$ cat config.mk
export PLATFORM = ihp-sg13g2
export DESIGN_NAME = riscv_writeback_unit
export DESIGN_NICKNAME = d
export VERILOG_FILES = /design/src/rtl/riscv_writeback_unit.sv
export SDC_FILE = /design/constraint.sdc
export NUM_CORES = 1
export LEC_CHECK = 0
export BUFFER_PORTS_ARGS = -buffer_cell sg13g2_buf_2
export CORE_MARGIN = 24
export CORE_UTILIZATION = 40
export CTS_CLUSTER_DIAMETER = 30
export CTS_CLUSTER_SIZE = 6
export DETAILED_ROUTE_END_ITERATION = 16
export PLACE_DENSITY_LB_ADDON = 0.3
export REMOVE_ABC_BUFFERS = 1
export SLEW_MARGIN = 20
export SYNTH_ARGS = -nofsm -noshare
export SYNTH_HDL_FRONTEND = slang
export SYNTH_SLANG_ARGS = --single-unit
export TNS_END_PERCENT = 50
$ cat constraint.sdc
create_clock -name clk -period 1.1 [get_ports clk]
set_input_delay 0.165 -clock clk [delete_from_list [all_inputs] [get_ports clk]]
set_output_delay 0.165 -clock clk [all_outputs]
set_load 0.005 [all_outputs]
$ cat src/rtl/riscv_writeback_unit.sv
// rtl/riscv_writeback_unit.sv - register bank write-port arbiter for ALU and buffered load results
// Optional forwarding taps are enabled with the RISCV_WB_FWD_EN macro.
module riscv_writeback_unit #(
  parameter int XLEN         = 32,
  parameter int DEPTH        = 4,
  parameter int STARVE_LIMIT = 3
) (
  input  logic            clk,
  input  logic            rst_n,
  input  logic            alu_valid,
  input  logic [4:0]      alu_rd,
  input  logic [XLEN-1:0] alu_data,
  output logic            alu_stall,
  input  logic            ld_valid,
  output logic            ld_ready,
  input  logic [4:0]      ld_rd,
  input  logic [XLEN-1:0] ld_data,
  output logic            rf_w_en,
  output logic [4:0]      rf_r_write,
  output logic [XLEN-1:0] rf_w_data,
  output logic            busy
`ifdef RISCV_WB_FWD_EN
  ,
  input  logic [4:0]      fwd_ra,
  input  logic [4:0]      fwd_rb,
  output logic            fwd_a_hit,
  output logic            fwd_b_hit,
  output logic [XLEN-1:0] fwd_a_data,
  output logic [XLEN-1:0] fwd_b_data
`endif
);

  localparam int AW = $clog2(DEPTH);
  localparam int CW = AW + 1;
  localparam int SW = $clog2(STARVE_LIMIT + 1);

  logic [4:0]      fifo_rd   [DEPTH];
  logic [XLEN-1:0] fifo_data [DEPTH];
  logic [AW-1:0]   wr_ptr;
  logic [AW-1:0]   rd_ptr;
  logic [CW-1:0]   count;
  logic [CW-1:0]   count_next;
  logic [SW-1:0]   starve_cnt;
  logic [SW-1:0]   starve_next;
  logic            fifo_empty;
  logic            push;
  logic            pop;
  logic            alu_win;
  logic [4:0]      head_rd;
  logic [XLEN-1:0] head_data;

  // Readiness comes from the registered count only, so a same-cycle pop never
  // opens room for a push; likewise pop sees the registered count, so a load
  // pushed this cycle cannot be popped until the next one.
  assign fifo_empty = (count == '0);
  assign ld_ready   = (count < CW'(DEPTH));
  assign push       = ld_valid && ld_ready;
  assign alu_win    = alu_valid && !alu_stall;
  assign pop        = !alu_win && !fifo_empty;
  assign head_rd    = fifo_rd[rd_ptr];
  assign head_data  = fifo_data[rd_ptr];
  assign busy       = !fifo_empty || rf_w_en;

  // Next occupancy: simultaneous push and pop leave the count unchanged
  always_comb begin
    count_next = count;
    if (push && !pop) begin
      count_next = count + CW'(1);
    end else if (!push && pop) begin
      count_next = count - CW'(1);
    end
  end

  // Count consecutive cycles the FIFO waited while the ALU took the port
  always_comb begin
    starve_next = '0;
    if (!fifo_empty && alu_win && !pop) begin
      starve_next = starve_cnt + SW'(1);
    end
  end

  // Load FIFO storage; contents need no reset since pointers gate visibility
  always_ff @(posedge clk) begin
    if (push) begin
      fifo_rd[wr_ptr]   <= ld_rd;
      fifo_data[wr_ptr] <= ld_data;
    end
  end

  // FIFO pointers, occupancy, starvation tracking and the one-cycle ALU stall
  always_ff @(posedge clk or negedge rst_n) begin
    if (!rst_n) begin
      wr_ptr     <= '0;
      rd_ptr     <= '0;
      count      <= '0;
      starve_cnt <= '0;
      alu_stall  <= 1'b0;
    end else begin
      if (push) begin
        wr_ptr <= wr_ptr + AW'(1);
      end
      if (pop) begin
        rd_ptr <= rd_ptr + AW'(1);
      end
      count      <= count_next;
      starve_cnt <= starve_next;
      alu_stall  <= (starve_next == SW'(STARVE_LIMIT));
    end
  end

  // Register the arbitration winner onto the bank write port; x0 targets
  // consume the slot but never raise the enable, and address/data hold.
  always_ff @(posedge clk or negedge rst_n) begin
    if (!rst_n) begin
      rf_w_en    <= 1'b0;
      rf_r_write <= '0;
      rf_w_data  <= '0;
    end else if (alu_win) begin
      rf_w_en <= (alu_rd != 5'd0);
      if (alu_rd != 5'd0) begin
        rf_r_write <= alu_rd;
        rf_w_data  <= alu_data;
      end
    end else if (pop) begin
      rf_w_en <= (head_rd != 5'd0);
      if (head_rd != 5'd0) begin
        rf_r_write <= head_rd;
        rf_w_data  <= head_data;
      end
    end else begin
      rf_w_en <= 1'b0;
    end
  end

`ifdef RISCV_WB_FWD_EN
  // Bypass the write in flight, which the bank's read ports cannot see yet
  assign fwd_a_hit  = rf_w_en && (rf_r_write == fwd_ra) && (fwd_ra != 5'd0);
  assign fwd_b_hit  = rf_w_en && (rf_r_write == fwd_rb) && (fwd_rb != 5'd0);
  assign fwd_a_data = fwd_a_hit ? rf_w_data : '0;
  assign fwd_b_data = fwd_b_hit ? rf_w_data : '0;
`endif

endmodule

==> flow_metrics.py, run 1 <==
metrics = {
    "clocking": {
        "ctsRootBufferMaster": "buf_8",
        "cts_buffers": 49,
        "cts_buffer_depth": 3,
        "cts_tree": "done",
        "clock_sinks": 196,
        "htreeDepth": 5,
        "clk_pin_slew_worst_paths_ps": 30,
        "clk_latency_ps": 370,
    },
    "detailed_routing": {
        "detail-route-antenna-nets": 0,
        "drcViolationCount": 0,
        "drtIter0Drc": 136,
        "wire_per_inst_um": 30.0,
        "routed_wl_mm": 29.4,
        "num_vias": 5231,
        "first_pass_iters": 4,
        "via_per_inst": 5.34,
    },
    "sta": {
        "hold_ws_ps": 71.6,
        "finalMaxSlewViolations": 0,
        "drv_fanout": 1,
        "max_freq_ghz": 0.862,
        "period_needed_ps": 1160,
        "relSlewSlack_pct": 91.1,
        "rsz0062_at_grt": "true",
        "worst_pin_slew_ps": 224,
        "finalSetupViolCount": 37,
        "skew_ps": 5.72,
        "period_share_pct": 105,
        "worst_slack_ps": -59.9,
        "hold_violations": 0,
        "setup_tns_ps": -1700,
    },
    "power": {
        "power_per_cell_area_mw_per_mm2": 1440,
        "leakagePower_nw": 1320,
        "ir_drop_mv": 23.8,
        "total_power_mw": 31.0,
    },
    "global_routing": {
        "grt_pass1_vias": 6104,
        "grt_pass1_wl_mm": 44.6,
        "grt_max_degree": 17,
        "antenna_found_initial": 0,
        "overflow": 0,
        "grt_usage_pct": 6.29,
    },
    "worst_setup_path": {
        "crit_type": "register to register",
        "rr_startpoint": "rd_ptr[0]",
        "start_kind": "register",
        "critPathArrivalTime_ps": 1410,
        "cp.required_ps": 1350,
        "regToRegSetupSlack_ps": -60,
        "crit_start": "rd_ptr[0]",
        "reg2regPathDepth": 6,
        "path_max_fanout": 8,
        "critPathCapture": "rf_r_write[0]",
        "reg2reg_to": "rf_r_write[0]",
        "end_kind": "register",
    },
    "layout": {
        "drive_above_1_share_pct": 25.9,
        "nNetsFinal": 1056,
        "fillers": 2028,
        "syn_to_final_growth_pct": 32.0,
        "antenna_cells": 0,
        "fin_area_mm2": 0.0216,
    },
    "outcome": {
        "status": "complete, but fails checks",
        "violations": "fanout limit, setup timing",
    },
    "placement": {
        "place_area_mm2": 0.0192,
        "dp_slack_ps": -120,
        "numPortBuffers": 118,
        "gp_congestion": 0.494,
        "hpwlAfterDp_mm": 22.3,
    },
    "synth": {
        "netlist.area_leader.share_pct": 58.7,
        "yosys_warnings": 1,
        "syn-mean-instance-area_um2": 29.9,
        "synthCells": 547,
        "synth_area_leaders": "dfrbpq_1 59%, mux2_1 25%, mux4_1 8.6%, buf_8 2.2%, buf_16 1.4%",
        "synth-simple-area-share_pct": 1.73,
        "ys_seq_elements": 196,
        "yosys.area.top_type": "dfrbpq_1",
        "synth.most_common_cell": "mux2_1",
        "synth_area_mm2": 0.0164,
        "yosysUniqueCellTypes": 29,
        "synthMuxAreaShare_pct": 33.3,
        "synth-main-ff-cell": "dfrbpq_1",
        "synth_comb_area_leader": "multiplexers",
        "synth-xor-area-share_pct": 0.621,
        "ys_seq_area_share_pct": 58.7,
        "synth_commonest_cells": "223 x mux2_1, 196 x dfrbpq_1, 37 x mux4_1, 15 x buf_8",
        "synth_compound_area_share_pct": 0.698,
    },
    "die": {
        "die_h_um": 250,
        "tap_cells": 0,
        "die_x_um": 250,
        "core_region_area_mm2": 0.0397,
        "start_util_pct": 41.2,
        "io_pins": 119,
        "rows": 52,
        "die-area_mm2": 0.0626,
    },
    "min_path": {
        "hold_depth": 3,
        "hp-class": "input pin to register",
    },
    "job": {
        "drv_cap": 0,
    },
}
## through the flow
stage / std cells / util [%]
after CTS: 976 / 53.9
after global routing: 980 / 54.3
after detailed placement: 882 / 48.2
after global placement: 882 / 48.2
final: 980 / 54.3
after floorplan: 656 / -
## registers in the layout, summed over array words and instances (netlist names)
register    cells
rf_w_en         1
rd_ptr          2
rf_w_data      32
fifo_rd        20
alu_stall       1
wr_ptr          2
starve_cnt      2
count           3
rf_r_write      5
fifo_data     128
## layout by cell type, fill, tap and decap left out, drive strengths merged
cell	n
tiehi	148
nor2	6
inv	9
nand2	3
a22oi	3
nor3	6
nor2b	3
mux2	223
nand2b	2
and2	2
and3	1
xor2	2
mux4	37
buf	283
a21oi	2
or4	1
dlygate4sd3	37
xnor2	5
dfrbpq	196
o21ai	7
nor4	4
## critical path, cell delays in order (launching register included)
cell      delay (ps)
dfrbpq_2         210
mux4_1           230
a21oi_2           40
o21ai_1          110
buf_2            170
buf_8            120
mux2_1           160
## metal layers
layer | wire length, um | GRT usage, %
Metal4 | 76 | 0
Metal5 | 0 | 0
Metal3 | 14000 | 11.1
Metal2 | 15300 | 14.3
## how the worst min path moves through the flow
stage,startpoint,end,slack (ps)
5_1_grt,alu_data[29],rf_w_data[29],30
2_1_floorplan,rst_n,alu_stall,260
3_3_place_gp,starve_cnt[0],starve_cnt[0],270
3_5_place_dp,starve_cnt[1],alu_stall,270
4_1_cts,ld_rd[1],fifo_rd[2][1],1
6_report,alu_data[27],rf_w_data[27],70
## report_power, final
part           switching (mW)  total, mW  internal, mW
sequential               1.26       15.8          14.6
combinational            2.77       8.69          5.92
clock                    2.17       6.50          4.33
total                    6.20       31.0          24.8
## timing repair
item / in CTS / in global routing
pin swaps: 2 / 4
hold buffers: 35 / 2
gates resized for setup: 18 / 14
setup buffers: 6 / 2
setup endpoints to repair: 107 / 156
endpoints found under the hold margin: 109 / 6
## final cells by class
cell class / count / area [um^2] / share of cell area [%]
repair buffers: 271 / 3340 / 15.5
clock buffers: 49 / 1500 / 6.97
flip-flops and latches: 196 / 9610 / 44.5
multi-input cells: 307 / 6010 / 27.8
tie cells: 148 / 1070 / 4.98
inverters: 5 / 30.8 / 0.143
clock inverters: 4 / 21.8 / 0.101
## kinds of logic after synthesis
| logic type | Yosys count |
|---|---|
| other | 1 |
| muxes | 260 |
| and+or+nand+nor | 28 |
| DFF | 196 |
| AOI/OAI and AO/OA | 12 |
| buffers and inverters | 43 |
| xor gates and xnor gates | 7 |
(Power assumes the default switching activity.)
==> run 2: changes to the inputs <==
--- a/config.mk
+++ b/config.mk
@@ -8,11 +8,11 @@
 export BUFFER_PORTS_ARGS = -buffer_cell sg13g2_buf_2
 export CORE_MARGIN = 24
 export CORE_UTILIZATION = 40
-export CTS_CLUSTER_DIAMETER = 30
 export CTS_CLUSTER_SIZE = 6
 export DETAILED_ROUTE_END_ITERATION = 16
-export PLACE_DENSITY_LB_ADDON = 0.3
+export PLACE_DENSITY_LB_ADDON = 0.08
 export REMOVE_ABC_BUFFERS = 1
+export SKIP_LAST_GASP = 1
 export SLEW_MARGIN = 20
 export SYNTH_ARGS = -nofsm -noshare
 export SYNTH_HDL_FRONTEND = slang
==> flow_metrics.py, run 2 (same netlist as run 1, synthesis figures left out) <==
metrics = {
    "power": {
        "leakagePower_nw": 1330,
        "power_per_cell_area_mw_per_mm2": 1450,
        "total_power_mw": 31.1,
        "ir_drop_mv": 20.8,
    },
    "placement": {
        "gp_congestion": 0.487,
        "hpwlAfterDp_mm": 24.2,
        "numPortBuffers": 118,
    },
    "detailed_routing": {
        "wire_per_inst_um": 33.2,
        "via_per_inst": 5.55,
        "wl_metal4_um": 116,
        "wl_metal2_mm": 16.5,
        "drtIter0Drc": 188,
        "routed_wl_mm": 32.0,
        "routed-wl-metal3_mm": 15.4,
        "first_pass_iters": 4,
        "drcViolationCount": 0,
        "num_vias": 5346,
        "detail-route-antenna-nets": 0,
    },
    "sta": {
        "worst_slack_ps": -123,
        "drv_fanout": 1,
        "period_needed_ps": 1220,
        "hold_ws_ps": 22.7,
        "rsz0062_at_grt": "true",
        "hold_violations": 0,
        "period_share_pct": 111,
        "relSlewSlack_pct": 87.8,
        "max_freq_ghz": 0.818,
        "finalMaxSlewViolations": 0,
        "skew_ps": 5.41,
        "finalSetupViolCount": 37,
        "worst_pin_slew_ps": 307,
    },
    "global_routing": {
        "grt_pass1_vias": 6359,
        "grt_usage_pct": 6.91,
        "grt_pass1_wl_mm": 48.5,
        "antenna_found_initial": 0,
        "grt_max_degree": 17,
        "overflow": 0,
    },
    "outcome": {
        "violations": "fanout limit, setup timing",
        "status": "complete, but fails checks",
    },
    "worst_setup_path": {
        "cp.required_ps": 1360,
        "reg2reg_to": "rf_w_data[12]",
        "critPathArrivalTime_ps": 1480,
        "regToRegSetupSlack_ps": -120,
        "reg2regPathDepth": 9,
        "path_max_fanout": 8,
        "crit_type": "register to register",
        "rr_startpoint": "rd_ptr[0]",
        "start_kind": "register",
        "end_kind": "register",
    },
    "layout": {
        "reg.largest.list": "fifo_data x128, rf_w_data x32, fifo_rd x20",
        "largest_reg_flops": 128,
        "largest-register": "fifo_data",
        "nNetsFinal": 1040,
        "syn_to_final_growth_pct": 30.6,
        "antenna_cells": 0,
        "layout_commonest_cell": "mux2_1",
        "drive_above_1_share_pct": 25.3,
        "seq_area_mm2": 0.00961,
        "fillers": 2049,
        "final_cell_mix": "223 x mux2_1, 193 x dfrbpq_1, 148 x tiehi",
        "multi_input_area_mm2": 0.00599,
    },
    "clocking": {
        "cts_tree": "done",
        "cts_buffer_depth": 3,
        "clk_pin_slew_worst_paths_ps": 30,
        "cts_buffers": 49,
        "clock_sinks": 196,
        "htreeDepth": 5,
        "clk_latency_ps": 380,
        "ctsRootBufferMaster": "buf_8",
    },
    "die": {
        "die_h_um": 250,
        "io_pins": 119,
        "core_region_area_mm2": 0.0397,
        "die_x_um": 250,
        "start_util_pct": 41.2,
        "rows": 52,
        "tap_cells": 0,
        "die-area_mm2": 0.0626,
    },
    "min_path": {
        "min_from": "ld_data[19]",
        "hold_end": "fifo_data[3][19]",
        "hold_depth": 2,
        "hp-class": "input pin to register",
    },
    "job": {
        "drv_cap": 0,
    },
}
[run 2: cell count changes in the layout (fill, tap and decap cells not counted)]
cell / change
buf_1: -6
buf_8: -5
dlygate4sd3_1: -4
buf_2: -2
a21oi_1: +1
a21oi_2: -1
buf_16: +1
inv_1: +1
inv_2: -1
nand2_1: +1
nand2_2: -1
nor2_1: +1
nor2_2: -1
[run 2: how the worst max path moves through the flow]
stage / start / end / cells after the start
CTS: rd_ptr[0] / rf_w_data[3] / 9
finish: rd_ptr[0] / rf_w_data[12] / 9
floorplan: rd_ptr[0] / rf_r_write[0] / 4
global route: rd_ptr[0] / rf_w_data[3] / 9
detailed placement: rd_ptr[0] / rf_w_data[11] / 8
global placement: rd_ptr[0] / rf_w_data[25] / 8
[run 2: area by class of cell]
class                   count  share of cell area [%]
inverters                   5                   0.136
repair buffers            255                    14.7
clock buffers              49                    7.04
tie cells                 148                    5.03
clock inverters             4                   0.102
flip-flops and latches    196                    44.9
multi-input cells         307                    28.0
[run 2: report_power, final]
part	switching, mW	internal (mW)	total [mW]
Clock	2.17	4.33	6.50
Sequential	1.28	14.6	15.9
Combinational	2.87	5.85	8.72
[run 2: worst max-delay path: stages, from the launching register on]
cell,delay [ps]
dfrbpq_2,220
buf_1,90
nor4_2,40
a22oi_1,80
a21oi_1,90
o21ai_1,140
buf_2,120
buf_8,90
buf_16,80
mux2_1,150
[run 2: repair_timing]
action                     CTS  global route
setup buffers               11             0
gates resized for setup     19             7
hold buffers                32             1
hold endpoints to repair   109             1
gates cloned                 0             0
setup endpoints to repair   87           117
pin swaps                    4             3
[run 2: per-stage QoR]
step | TNS [ps] | util, % | cell area (um^2) | setup WS (ps) | instances
2_1_floorplan | -277800 | - | 16700 | -2470 | 656
3_3_place_gp | -10590 | 47.9 | 19000 | -190 | 868
3_5_place_dp | -11450 | 47.9 | 19000 | -214 | 868
4_1_cts | -3690 | 53.7 | 21300 | -118 | 963
5_1_grt | -7280 | 53.8 | 21400 | -201 | 964
6_report | -3960 | 53.8 | 21400 | -123 | 964
[run 2: layer usage]
| metal | vias to the layer above | part of all wire (%) | global-route usage [%] |
|---|---|---|---|
| Metal4 | 0 | 0.36 | 0 |
| Metal5 | - | 0 | 0 |
| Metal2 | 2430 | 52 | 15.9 |
| Metal3 | 12 | 48 | 12.1 |
| Metal1 | 2904 | - | - |
==> run 3: changes to the inputs <==
--- a/config.mk
+++ b/config.mk
@@ -10,6 +10,7 @@
 export CORE_UTILIZATION = 40
 export CTS_CLUSTER_SIZE = 6
 export DETAILED_ROUTE_END_ITERATION = 16
+export GPL_ROUTABILITY_DRIVEN = 0
 export PLACE_DENSITY_LB_ADDON = 0.08
 export REMOVE_ABC_BUFFERS = 1
 export SKIP_LAST_GASP = 1
==> constraint.sdc (replaced) <==
create_clock -name clk -period 1.2 [get_ports clk]
set_input_delay 0.18 -clock clk [delete_from_list [all_inputs] [get_ports clk]]
set_output_delay 0.18 -clock clk [all_outputs]
set_load 0.005 [all_outputs]
==> flow_metrics.py, run 3 (same netlist as run 1, synthesis figures left out) <==
metrics = {
    "outcome": {
        "status": "complete, but fails checks",
        "violations": "fanout limit, setup timing",
    },
    "detailed_routing": {
        "drcViolationCount": 0,
        "drtIter0Drc": 172,
        "via_per_inst": 5.72,
        "wire_per_inst_um": 34.2,
        "num_vias": 5358,
        "routed_wl_mm": 32.1,
        "first_pass_iters": 4,
        "detail-route-antenna-nets": 0,
    },
    "clocking": {
        "clk_pin_slew_worst_paths_ps": 30,
        "ctsRootBufferMaster": "buf_8",
        "cts_buffer_depth": 3,
        "clock_sinks": 196,
        "clk_latency_ps": 380,
        "cts_tree": "done",
        "cts_buffers": 49,
        "htreeDepth": 5,
    },
    "sta": {
        "worst_pin_slew_ps": 308,
        "setup_tns_ps": -66.7,
        "finalSetupViolCount": 10,
        "max_freq_ghz": 0.823,
        "period_share_pct": 101,
        "drv_fanout": 1,
        "worst_slack_ps": -15.6,
        "period_needed_ps": 1220,
        "rsz0062_at_grt": "true",
        "skew_ps": 6.54,
        "finalMaxSlewViolations": 0,
        "hold_ws_ps": 23.8,
        "hold_violations": 0,
        "relSlewSlack_pct": 87.7,
    },
    "layout": {
        "fin_util_pct": 52.5,
        "nNetsFinal": 1013,
        "reg.largest.list": "fifo_data x128, rf_w_data x32, fifo_rd x20",
        "antenna_cells": 0,
        "syn_to_final_growth_pct": 27.5,
        "drive_above_1_share_pct": 25.4,
        "largest_reg_flops": 128,
        "layout_commonest_cell": "mux2_1",
        "final_cell_mix": "223 x mux2_1, 191 x dfrbpq_1, 148 x tiehi",
        "largest-register": "fifo_data",
    },
    "worst_setup_path": {
        "end_kind": "register",
        "path_max_fanout": 7,
        "start_kind": "register",
        "cp.required_ps": 1460,
        "critPathArrivalTime_ps": 1470,
        "crit_type": "register to register",
        "regToRegSetupSlack_ps": -20,
    },
    "placement": {
        "numPortBuffers": 118,
        "hpwlAfterDp_mm": 24.4,
    },
    "die": {
        "core_region_area_mm2": 0.0397,
        "io_pins": 119,
        "start_util_pct": 41.2,
        "die-area_mm2": 0.0626,
        "die_h_um": 250,
        "tap_cells": 0,
        "die_x_um": 250,
        "rows": 52,
    },
    "global_routing": {
        "grt_pass1_wl_mm": 48.6,
        "grt_usage_pct": 6.93,
        "antenna_found_initial": 0,
        "grt_max_degree": 17,
        "grt_pass1_vias": 6177,
        "overflow": 0,
    },
    "power": {
        "total_power_mw": 28.4,
        "ir_drop_mv": 20.1,
        "leakagePower_nw": 1340,
        "power_per_cell_area_mw_per_mm2": 1360,
    },
    "min_path": {
        "hp-class": "input pin to register",
    },
    "job": {
        "drv_cap": 0,
    },
}
## run 3: cell count changes in the layout (fill, tap and decap cells not counted), sizes merged
cell,before,now
buf,271,262
dlygate4sd3,33,15
## run 3: metrics by stage
stage	instance area [um^2]	instances	worst slack [ps]
finish	20900	937	-15.6
global route	20900	937	-116
CTS	20600	928	-36.3
detailed placement	18900	859	-120
global placement	18900	859	-97.1
floorplan	16700	656	-2370
## run 3: final timing paths
| path | startpoint | end | depth (start not counted) |
|---|---|---|---|
| max reg2reg | rd_ptr[0] | rf_w_data[19] | 6 |
| min in group asynchronous | rst_n | rf_w_data[5] | 1 |
| max | rd_ptr[0] | rf_w_data[19] | 6 |
| min | ld_rd[0] | fifo_rd[1][0] | 2 |
| min reg2reg | starve_cnt[0] | starve_cnt[0] | 1 |
| max in group asynchronous | rst_n | rf_w_data[25] | 3 |
## run 3: final cells by class
cell class	instances	area (um^2)
sequential	196	9610
inverter	5	29.0
clock inverter	4	21.8
clock buffer	49	1500
fill	2101	18900
multi-input combinational	307	5990
tie	148	1070
timing repair buffer	228	2630
## run 3: metal layers
layer,global-route usage (%),part of all wire (%),vias up,routed length [um]
Metal2,16.2,52,2485,16600
Metal3,11.9,48,21,15300
Metal5,0,0,-,0
Metal4,0,0.40,0,127
Metal1,-,-,2852,-
## run 3: where the power goes
part / total [mW] / internal [mW] / switching (mW)
clock network: 5.98 / 3.97 / 2.01
registers: 14.6 / 13.4 / 1.20
logic: 7.80 / 5.19 / 2.61
total: 28.4 / 22.5 / 5.82
## run 3: worst max-delay path, stage by stage (launching register included)
cell	delay, ps
dfrbpq_2	230
buf_1	170
buf_8	130
buf_8	100
mux4_1	230
mux2_1	120
mux2_1	110
## run 3: what timing repair did
item,CTS,global route
gates resized for setup,9,13
pin swaps,1,4
setup buffers,6,4
endpoints found under the setup margin,50,162
hold buffers,10,5
hold endpoints to repair,16,6
